<file path="src/rtl/tiny_cpu_pkg.sv">
// Shared encodings for the tiny CPU: FSM states, opcodes, ALU functions and
// instruction field positions.
package tiny_cpu_pkg;

  typedef enum logic [1:0] {
    S_IDLE  = 2'd0,
    S_FETCH = 2'd1,
    S_EXEC  = 2'd2,
    S_HALT  = 2'd3
  } state_t;

  localparam logic [2:0] OP_ALU  = 3'd0;
  localparam logic [2:0] OP_ALUI = 3'd1;
  localparam logic [2:0] OP_LI   = 3'd2;
  localparam logic [2:0] OP_IN   = 3'd3;
  localparam logic [2:0] OP_OUT  = 3'd4;
  localparam logic [2:0] OP_BR   = 3'd5;
  localparam logic [2:0] OP_JMP  = 3'd6;
  localparam logic [2:0] OP_HALT = 3'd7;

  localparam logic [2:0] FN_ADD = 3'd0;
  localparam logic [2:0] FN_SUB = 3'd1;
  localparam logic [2:0] FN_AND = 3'd2;
  localparam logic [2:0] FN_OR  = 3'd3;
  localparam logic [2:0] FN_XOR = 3'd4;
  localparam logic [2:0] FN_SLL = 3'd5;
  localparam logic [2:0] FN_SRL = 3'd6;
  localparam logic [2:0] FN_MUL = 3'd7;

  localparam int F_OP_LSB   = 13;
  localparam int F_RD_LSB   = 10;
  localparam int F_RS1_LSB  = 7;
  localparam int F_RS2_LSB  = 4;
  localparam int F_FUNC_LSB = 0;
  localparam int F_BR_NZ    = 12;

  function automatic logic [2:0] field3(input logic [15:0] word, input int lsb);
    return word[lsb +: 3];
  endfunction

endpackage

</file>
<file path="src/rtl/tiny_cpu_alu.sv">
// Combinational ALU; every result wraps to DATA_WIDTH bits and shifts use only
// the low log2(DATA_WIDTH) bits of b.
module tiny_cpu_alu
  import tiny_cpu_pkg::*;
#(
  parameter int DATA_WIDTH = 8
) (
  input  logic [DATA_WIDTH-1:0] a,
  input  logic [DATA_WIDTH-1:0] b,
  input  logic [2:0]            func,
  output logic [DATA_WIDTH-1:0] result
);

  localparam int SW = $clog2(DATA_WIDTH);

  logic [SW-1:0] shamt;
  assign shamt = b[SW-1:0];

  always_comb begin
    result = '0;
    case (func)
      FN_ADD:  result = a + b;
      FN_SUB:  result = a - b;
      FN_AND:  result = a & b;
      FN_OR:   result = a | b;
      FN_XOR:  result = a ^ b;
      FN_SLL:  result = a << shamt;
      FN_SRL:  result = a >> shamt;
      FN_MUL:  result = a * b;
      default: result = '0;
    endcase
  end

endmodule

</file>
<file path="src/rtl/tiny_cpu_core.sv">
// Multicycle 3-operand CPU core: loadable instruction RAM, 8-entry register
// file, branches and a ready/valid output port.
//   state | meaning
//   IDLE  | after reset, waiting for start
//   FETCH | latch instruction at pc
//   EXEC  | commit rd/pc; OUT waits here for the handshake
//   HALT  | stopped by HALT, start restarts from pc 0
module tiny_cpu_core
  import tiny_cpu_pkg::*;
#(
  parameter int  DATA_WIDTH = 8,
  parameter int  IMEM_DEPTH = 16,
  localparam int AW         = $clog2(IMEM_DEPTH)
) (
  input  logic                  clk,
  input  logic                  rst,
  input  logic                  start,
  input  logic                  prog_we,
  input  logic [AW-1:0]         prog_addr,
  input  logic [15:0]           prog_data,
  input  logic [DATA_WIDTH-1:0] in_data,
  output logic [DATA_WIDTH-1:0] out_data,
  output logic                  out_valid,
  input  logic                  out_ready,
  output logic                  halted,
  output logic [AW-1:0]         pc_dbg,
  output logic [1:0]            state_dbg
);

  logic [15:0]           imem [IMEM_DEPTH];
  logic [DATA_WIDTH-1:0] regs [8];
  logic [15:0]           ir;
  logic [AW-1:0]         pc;
  state_t                state;

  logic [2:0]            op, rd, rs1, rs2, func;
  logic [DATA_WIDTH-1:0] op_a, op_b, alu_y, wb_data;
  logic                  br_taken;

  always_comb begin
    op       = field3(ir, F_OP_LSB);
    rd       = field3(ir, F_RD_LSB);
    rs1      = field3(ir, F_RS1_LSB);
    rs2      = field3(ir, F_RS2_LSB);
    func     = field3(ir, F_FUNC_LSB);
    op_a     = regs[rs1];
    op_b     = (op == OP_ALUI) ? DATA_WIDTH'(ir[6:3]) : regs[rs2];
    br_taken = (op_a == '0) ^ ir[F_BR_NZ];
    wb_data  = alu_y;
    case (op)
      OP_LI:   wb_data = DATA_WIDTH'({8'h00, ir[7:0]});
      OP_IN:   wb_data = in_data;
      default: wb_data = alu_y;
    endcase
  end

  tiny_cpu_alu #(.DATA_WIDTH(DATA_WIDTH)) u_alu (
    .a      (op_a),
    .b      (op_b),
    .func   (func),
    .result (alu_y)
  );

  // Instruction RAM is deliberately left out of reset so it can be a plain memory.
  always_ff @(posedge clk) begin
    if (prog_we) imem[prog_addr] <= prog_data;
  end

  always_ff @(posedge clk or posedge rst) begin
    if (rst) begin
      state     <= S_IDLE;
      pc        <= '0;
      ir        <= '0;
      out_data  <= '0;
      out_valid <= 1'b0;
      halted    <= 1'b0;
      for (int i = 0; i < 8; i++) regs[i] <= '0;
    end else if (!prog_we) begin
      case (state)
        S_IDLE, S_HALT: begin
          if (start) begin
            pc     <= '0;
            state  <= S_FETCH;
            halted <= 1'b0;
          end
        end
        S_FETCH: begin
          ir    <= imem[pc];
          state <= S_EXEC;
        end
        S_EXEC: begin
          case (op)
            OP_OUT: begin
              // First EXEC cycle presents the data; later cycles wait for acceptance.
              if (!out_valid) begin
                out_data  <= op_a;
                out_valid <= 1'b1;
              end else if (out_ready) begin
                out_valid <= 1'b0;
                pc        <= pc + AW'(1);
                state     <= S_FETCH;
              end
            end
            OP_BR: begin
              pc    <= br_taken ? ir[AW-1:0] : pc + AW'(1);
              state <= S_FETCH;
            end
            OP_JMP: begin
              pc    <= ir[AW-1:0];
              state <= S_FETCH;
            end
            OP_HALT: begin
              state  <= S_HALT;
              halted <= 1'b1;
            end
            default: begin
              if (rd != 3'd0) regs[rd] <= wb_data;
              pc    <= pc + AW'(1);
              state <= S_FETCH;
            end
          endcase
        end
        default: state <= S_IDLE;
      endcase
    end
  end

  assign pc_dbg    = pc;
  assign state_dbg = state;

endmodule

</file>
<file path="config.mk">
export PLATFORM = ihp-sg13g2
export DESIGN_NAME = tiny_cpu_core
export DESIGN_NICKNAME = d
export VERILOG_FILES = /design/src/rtl/tiny_cpu_pkg.sv /design/src/rtl/tiny_cpu_alu.sv /design/src/rtl/tiny_cpu_core.sv
export SDC_FILE = /design/constraint.sdc
export NUM_CORES = 1
export LEC_CHECK = 0
export ABC_CLOCK_PERIOD_IN_PS = 3200
export BUFFER_PORTS_ARGS = -buffer_cell sg13g2_buf_2
export CORE_UTILIZATION = 62
export CTS_BUF_LIST = sg13g2_buf_8
export DETAILED_ROUTE_END_ITERATION = 6
export PLACE_DENSITY = 0.88
export SYNTH_ARGS = -nofsm -noshare
export SYNTH_HDL_FRONTEND = slang
export SYNTH_SLANG_ARGS = --single-unit
</file>
<file path="constraint.sdc">
create_clock -name clk -period 3.2 [get_ports clk]
set_clock_uncertainty 0.2 [all_clocks]
set_input_delay 0.16 -clock clk [delete_from_list [all_inputs] [get_ports clk]]
set_output_delay 0.16 -clock clk [all_outputs]
set_load 0.01 [all_outputs]
</file>
==> results of run 1 <==
==> per-layer routing <==
| metal | global-route usage (%) | vias up | wire (µm) |
|---|---|---|---|
| Metal1 | - | 6688 | - |
| Metal4 | 0.404 | 16 | 3930 |
| Metal3 | 17.0 | 635 | 26800 |
| Metal2 | 31.5 | 6586 | 36900 |
| Metal5 | 0 | - | 109 |
==> report_power, final <==
part           total [mW]  switching, mW  internal (mW)
sequential           7.83          0.547           7.28
combinational        6.21           3.21           2.99
clock                2.37           1.06           1.31
total                16.4           4.82           11.6
==> sequential cells by signal, summed over array words and instances, names as in the netlist <==
| name | cells |
|---|---|
| imem | 256 |
| out_data | 8 |
| regs | 56 |
| ir | 16 |
| state_dbg | 2 |
| pc_dbg | 4 |
| out_valid | 1 |
| halted | 1 |
==> area by class of cell <==
cell class / count / area share [%]
clock buffer: 57 / 3.48
tie: 256 / 4.81
inverter: 17 / 0.268
multi-input combinational: 1054 / 41.1
timing repair buffer: 298 / 6.67
sequential: 344 / 43.6
==> metrics by stage <==
step                area [µm²]  utilization [%]  hold WS, ps  total power, mW
global placement         36700             66.5         72.8             13.5
CTS                      38400             69.7         1.93             16.1
finish                   38600             70.1         40.0             16.4
global route             38600             70.1         12.9             17.0
floorplan                36400                -         87.7             12.4
detailed placement       36700             66.5         81.8             13.7
==> cell families after synthesis <==
group / synth area share (%)
simple gates: 8.41
mux: 29.1
other cells: 0.0210
compound gates: 5.73
flops: 48.8
xor+xnor: 2.69
buf+inv: 5.17
==> what timing repair did <==
item,in CTS,in global routing
hold buffers,21,1
pin swaps,2,18
setup endpoints to repair,7,28
hold endpoints to repair,60,3
setup buffers,4,19
resized for setup,3,25
==> how the worst max path moves through the flow <==
stage / end / depth (start not counted) / from / slack (ps)
floorplan: regs[31] / 20 / ir[14] / 400
global placement: regs[15] / 18 / ir[4] / -2
detailed placement: regs[47] / 18 / ir[4] / -80
CTS: regs[47] / 17 / ir[9] / 50
global route: regs[47] / 19 / ir[5] / -20
finish: regs[47] / 20 / ir[7] / 140
==> synth_stat cells, drive strengths merged, types with 2 or more instances <==
cell / n
mux2: 361
dfrbpq: 344
buf: 192
nor2: 110
mux4: 92
o21ai: 87
nand2: 85
a21oi: 50
xnor2: 41
nand3: 28
nor3: 27
a221oi: 24
nand2b: 24
xor2: 23
nor2b: 21
a22oi: 20
inv: 17
nor4: 14
a21o: 12
and2: 9
or2: 8
or3: 7
nand4: 5
nand3b: 4
and3: 2
==> worst min-delay path, delay by kind of cell <==
family                 cells  cell delay (ps)
AND/OR/NAND/NOR            2              160
multiplexers               1              100
buffers and inverters      1               70
==> impl_metrics.ini, run 1 <==
[finish]
final_common_cell = mux2_1
multi_input_area_um2 = 15900
nFillCells = 2250
diodes = 0
nNetsFinal = 2056
post_route_cells_drive_above_1_share_pct = 8.09
seq_area_um2 = 16900
area_growth_pct = 12.0
layout.cells.non_filler = 2026
final_cell_mix = mux2_1 (361), dfrbpq_1 (339), tiehi (256)

[worst_setup_path]
worstSetupStartpointType = register
r2r-end = regs[47]
reg2reg_from = ir[7]
endpoint_kind = register
crit_fanout = 8
crit_slowest_cell = dfrbpq_2
crit_required_ps = 3160
cp_slowest_stage_delay_ps = 260
ff2ff_setup_slack_ps = 140
worst-path-buf-inv = 5
cp.arrival_ps = 3020
rr_worst_depth = 20
cp_top_family = simple AND/OR/NAND/NOR gates
crit_top_cell = buf_2
path_cells = buf_4 > buf_2 > mux2_1 > nor2_1 > or3_1 > buf_2 > nor2_1 > nand3_1 > buf_4 > nand2_1 > a21oi_1 > a221oi_1 > xnor2_1 > and2_1 > nand2_1 > a21oi_1 > xnor2_1 > o21ai_1 > buf_2 > mux2_1
crit_type = reg2reg

[synthesis]
yosysSeqAreaShare_pct = 48.8
synth_top_area_share_pct = 48.8
synthFlopType = dfrbpq_1
ys_types = 37
synth-seq-cells = 344
synth_area_leader_cell = dfrbpq_1
synth_cells = 1608
synth_area_per_cell_um2 = 21.5
syn_area_um2 = 34500
ys_warn_count = 1
synth_area_leaders = dfrbpq_1 (49%), mux2_1 (19%), mux4_1 (10%)

[sta]
setup_viol = 0
setup_ws_ps = 141
finalMaxSlewViolations = 0
max_freq_ghz = 0.327
tns_ps = 0
hold_viol_final = 0
period_minus_slack_ps = 3060
timing.slew.headroom_pct = 63.2
drv_fanout = 0
fin_crit_sh_pct = 95.6
worstMarginPinSlew_ps = 923

[drt]
drtPass1Iterations = 5
vias = 13925
drtIter0Drc = 1078
wl_per_cell_um = 33.4
wl_mm = 67.7
drcViolationCount = 0
antenna_left = 0
vias_per_cell = 6.87

[place]
dp_hpwl_mm = 50.0
place_ws_ps = -78.3
dp_cells = 1924
portBuffers = 48
place_congestion = 0.532

[cts]
cts_max_level = 3
cts_made_buffers = 52
clk_pin_slew_ps = 30
clk_latency_ps = 300
cts_sinks = 344
cts_tree = done
cts-root-buf = buf_8
clk_path_buf_depth = 3

[min_path]
min_path_type = in2reg
holdPathEnd = imem[14][1]
holdCritStartpoint = prog_addr[3]
whs_path_depth = 4

[grt]
grt_pass1_vias = 13945
overflow = 0
grt_first_pass_wirelength_mm = 103
grt_max_degree = 9
grt_use_total_pct = 11.8
antenna_found_initial = 0

[floorplanning]
dieWidth_um = 271
io_pins = 49
rows = 62
n_tap_cell = 0
start_util_pct = 62.6
dieArea_um2 = 73400
die_h_um = 271
core-area_um2 = 55100

[outcome]
outcome = completed

[power]
ir_worst_vdd_uv = 8430
power_per_cell_area_nw_per_um2 = 425
p_leak_nw = 1310

[run]
cap_violations = 0
Note: power is estimated with default switching activity, not from simulation.
==> run 2: changes to the inputs <==
--- a/config.mk
+++ b/config.mk
@@ -5,10 +5,11 @@
 export SDC_FILE = /design/constraint.sdc
 export NUM_CORES = 1
 export LEC_CHECK = 0
-export ABC_CLOCK_PERIOD_IN_PS = 3200
+export ABC_CLOCK_PERIOD_IN_PS = 3360
 export BUFFER_PORTS_ARGS = -buffer_cell sg13g2_buf_2
 export CORE_UTILIZATION = 62
 export CTS_BUF_LIST = sg13g2_buf_8
+export CTS_CLUSTER_SIZE = 7
 export DETAILED_ROUTE_END_ITERATION = 6
 export PLACE_DENSITY = 0.88
 export SYNTH_ARGS = -nofsm -noshare
==> constraint.sdc (replaced) <==
create_clock -name clk -period 3.36 [get_ports clk]
set_clock_uncertainty 0.2 [all_clocks]
set_input_delay 0.168 -clock clk [delete_from_list [all_inputs] [get_ports clk]]
set_output_delay 0.168 -clock clk [all_outputs]
set_load 0.01 [all_outputs]
==> run 2 against run 1 <==
  * Flip-flop and latch count unchanged
  * Clock power up 5%
  * First-iteration DRC count is 2.7% higher
  * Sequential power fell by 5.0%
  * Register-to-register slack gained 20 ps
  * Maximum frequency shrank 4.3%
  * Global-route usage down 0.18 points
  * Final area down 0.21%
  * Power down 4.4%
  * Via count shrank 2.5%
  * Combinational power fell by 7.2%
  * Count of clock-buffer cells in the layout grew 8
  * Largest power group unchanged
==> impl_metrics.ini, run 2 (synthesis results as in run 1) <==
[grt]
grt_use_total_pct = 11.7
antenna_found_initial = 0
grt_max_degree = 9
grt_first_pass_wirelength_mm = 101
grt_pass1_vias = 13927
overflow = 0

[worst_setup_path]
reg2reg_from = ir[9]
critical_path.startpoint = ir[9]
crit_type = reg2reg
crit_fanout = 7
crit_top_cell = xnor2_1
cp-endpoint = regs[54]
crit_required_ps = 3330
cp_top_family = XOR/XNOR gates
cp_slowest_stage_delay_ps = 270
ff2ff_setup_slack_ps = 160
endpoint_kind = register
path_cells = buf_2 > buf_2 > mux2_1 > a22oi_1 > nor2_1 > a21oi_1 > nor2_1 > xor2_1 > xnor2_1 > xnor2_1 > xnor2_1 > xor2_1 > xnor2_1 > a221oi_1 > a21oi_2 > buf_8 > mux2_1
r2r-end = regs[54]
cp.arrival_ps = 3170
crit_slowest_cell = a21oi_1
crit_cells = 17
rr_worst_depth = 17
worstSetupStartpointType = register
worst-path-buf-inv = 3

[place]
place_congestion = 0.526
dp_hpwl_mm = 49.4
portBuffers = 48
place_ws_ps = 16.7

[drt]
wl_per_cell_um = 32.6
antenna_left = 0
drtPass1Iterations = 5
vias_per_cell = 6.75
drcViolationCount = 0
vias = 13577
drtIter0Drc = 1107
wl_mm = 65.6

[finish]
diodes = 0
final_common_cell = mux2_1
largest_reg_flops = 256
area_growth_pct = 11.7
reg.largest.list = imem: 256 flops, regs: 56 flops, ir: 16 flops
nNetsFinal = 2037
final_cell_mix = mux2_1 (361), dfrbpq_1 (342), tiehi (256)
top_register = imem
post_route_cells_drive_above_1_share_pct = 7.61

[cts]
clk_pin_slew_ps = 30
clk_latency_ps = 300
cts_max_level = 3
clk_path_buf_depth = 3
cts-root-buf = buf_8
cts_made_buffers = 59
cts_sinks = 344
cts_tree = done

[floorplanning]
die_h_um = 271
core-area_um2 = 55100
start_util_pct = 62.6
io_pins = 49
n_tap_cell = 0
dieWidth_um = 271
rows = 62
dieArea_um2 = 73400

[sta]
setup_viol = 0
fin_crit_sh_pct = 95.1
max_freq_ghz = 0.313
worstMarginPinSlew_ps = 977
hold_viol_final = 0
timing.slew.headroom_pct = 61.0
finalMaxSlewViolations = 0
drv_fanout = 0
hold_ws_ps = 38.4
period_minus_slack_ps = 3200
setup_ws_ps = 164

[run]
cap_violations = 0

[power]
p_leak_nw = 1310
total_power_mw = 15.7
ir_worst_vdd_uv = 21100
power_per_cell_area_nw_per_um2 = 407

[min_path]
min_path_type = in2reg

[outcome]
outcome = completed
## run 2: cell count changes in the layout (fill, tap and decap cells not counted), sizes merged
cell	delta
buf	-15
dlygate4sd3	-3
inv	+2
## run 2: tightest hold or removal path, delay by kind of cell
| kind | cells | cell delay, ps |
|---|---|---|
| buffers and inverters | 2 | 200 |
| multiplexers | 1 | 140 |
## run 2: how the worst min path moves through the flow
stage / start / endpoint / slack (ps) / depth (start not counted)
global placement: out_data[4] / out_data[4] / 70 / 2
global route: prog_data[5] / imem[14][5] / 20 / 3
floorplan: out_data[4] / out_data[4] / 90 / 2
finish: prog_data[5] / imem[4][5] / 40 / 3
detailed placement: out_data[7] / out_data[7] / 80 / 2
CTS: prog_data[5] / imem[10][5] / 10 / 3
## run 2: layout make-up
type / count / area, µm²
inverter: 17 / 103
clock buffer: 65 / 1530
multi-input combinational: 1054 / 15900
timing repair buffer: 272 / 2290
sequential: 344 / 16900
fill: 2241 / 16600
clock inverter: 2 / 16.3
tie: 256 / 1860
## run 2: what timing repair did
action	4_1_cts	5_1_grt
setup buffers	0	14
hold buffers	19	0
endpoints found under the hold margin	81	0
resized for setup	0	13
setup endpoints to repair	0	31
## run 2: metrics by stage
step	util (%)	cell area, µm²	instances	TNS, ps
5_1_grt	69.9	38600	2010	-106
2_1_floorplan	-	36400	1863	0
3_5_place_dp	66.3	36500	1910	0
4_1_cts	69.6	38400	1996	0
6_report	69.9	38600	2010	0
3_3_place_gp	66.3	36500	1910	0
## run 2: power breakdown
group | switching, mW | internal, mW | total [mW]
sequential | 0.510 | 6.93 | 7.44
clock | 1.06 | 1.42 | 2.48
combinational | 2.97 | 2.79 | 5.76
total | 4.53 | 11.1 | 15.7
## run 2: routing by layer
metal | vias up | GRT usage [%] | wire length, µm
Metal1 | 6653 | - | -
Metal2 | 6439 | 30.6 | 35700
Metal3 | 476 | 17.2 | 26800
Metal4 | 9 | 0.269 | 3050
Metal5 | - | 0 | 40
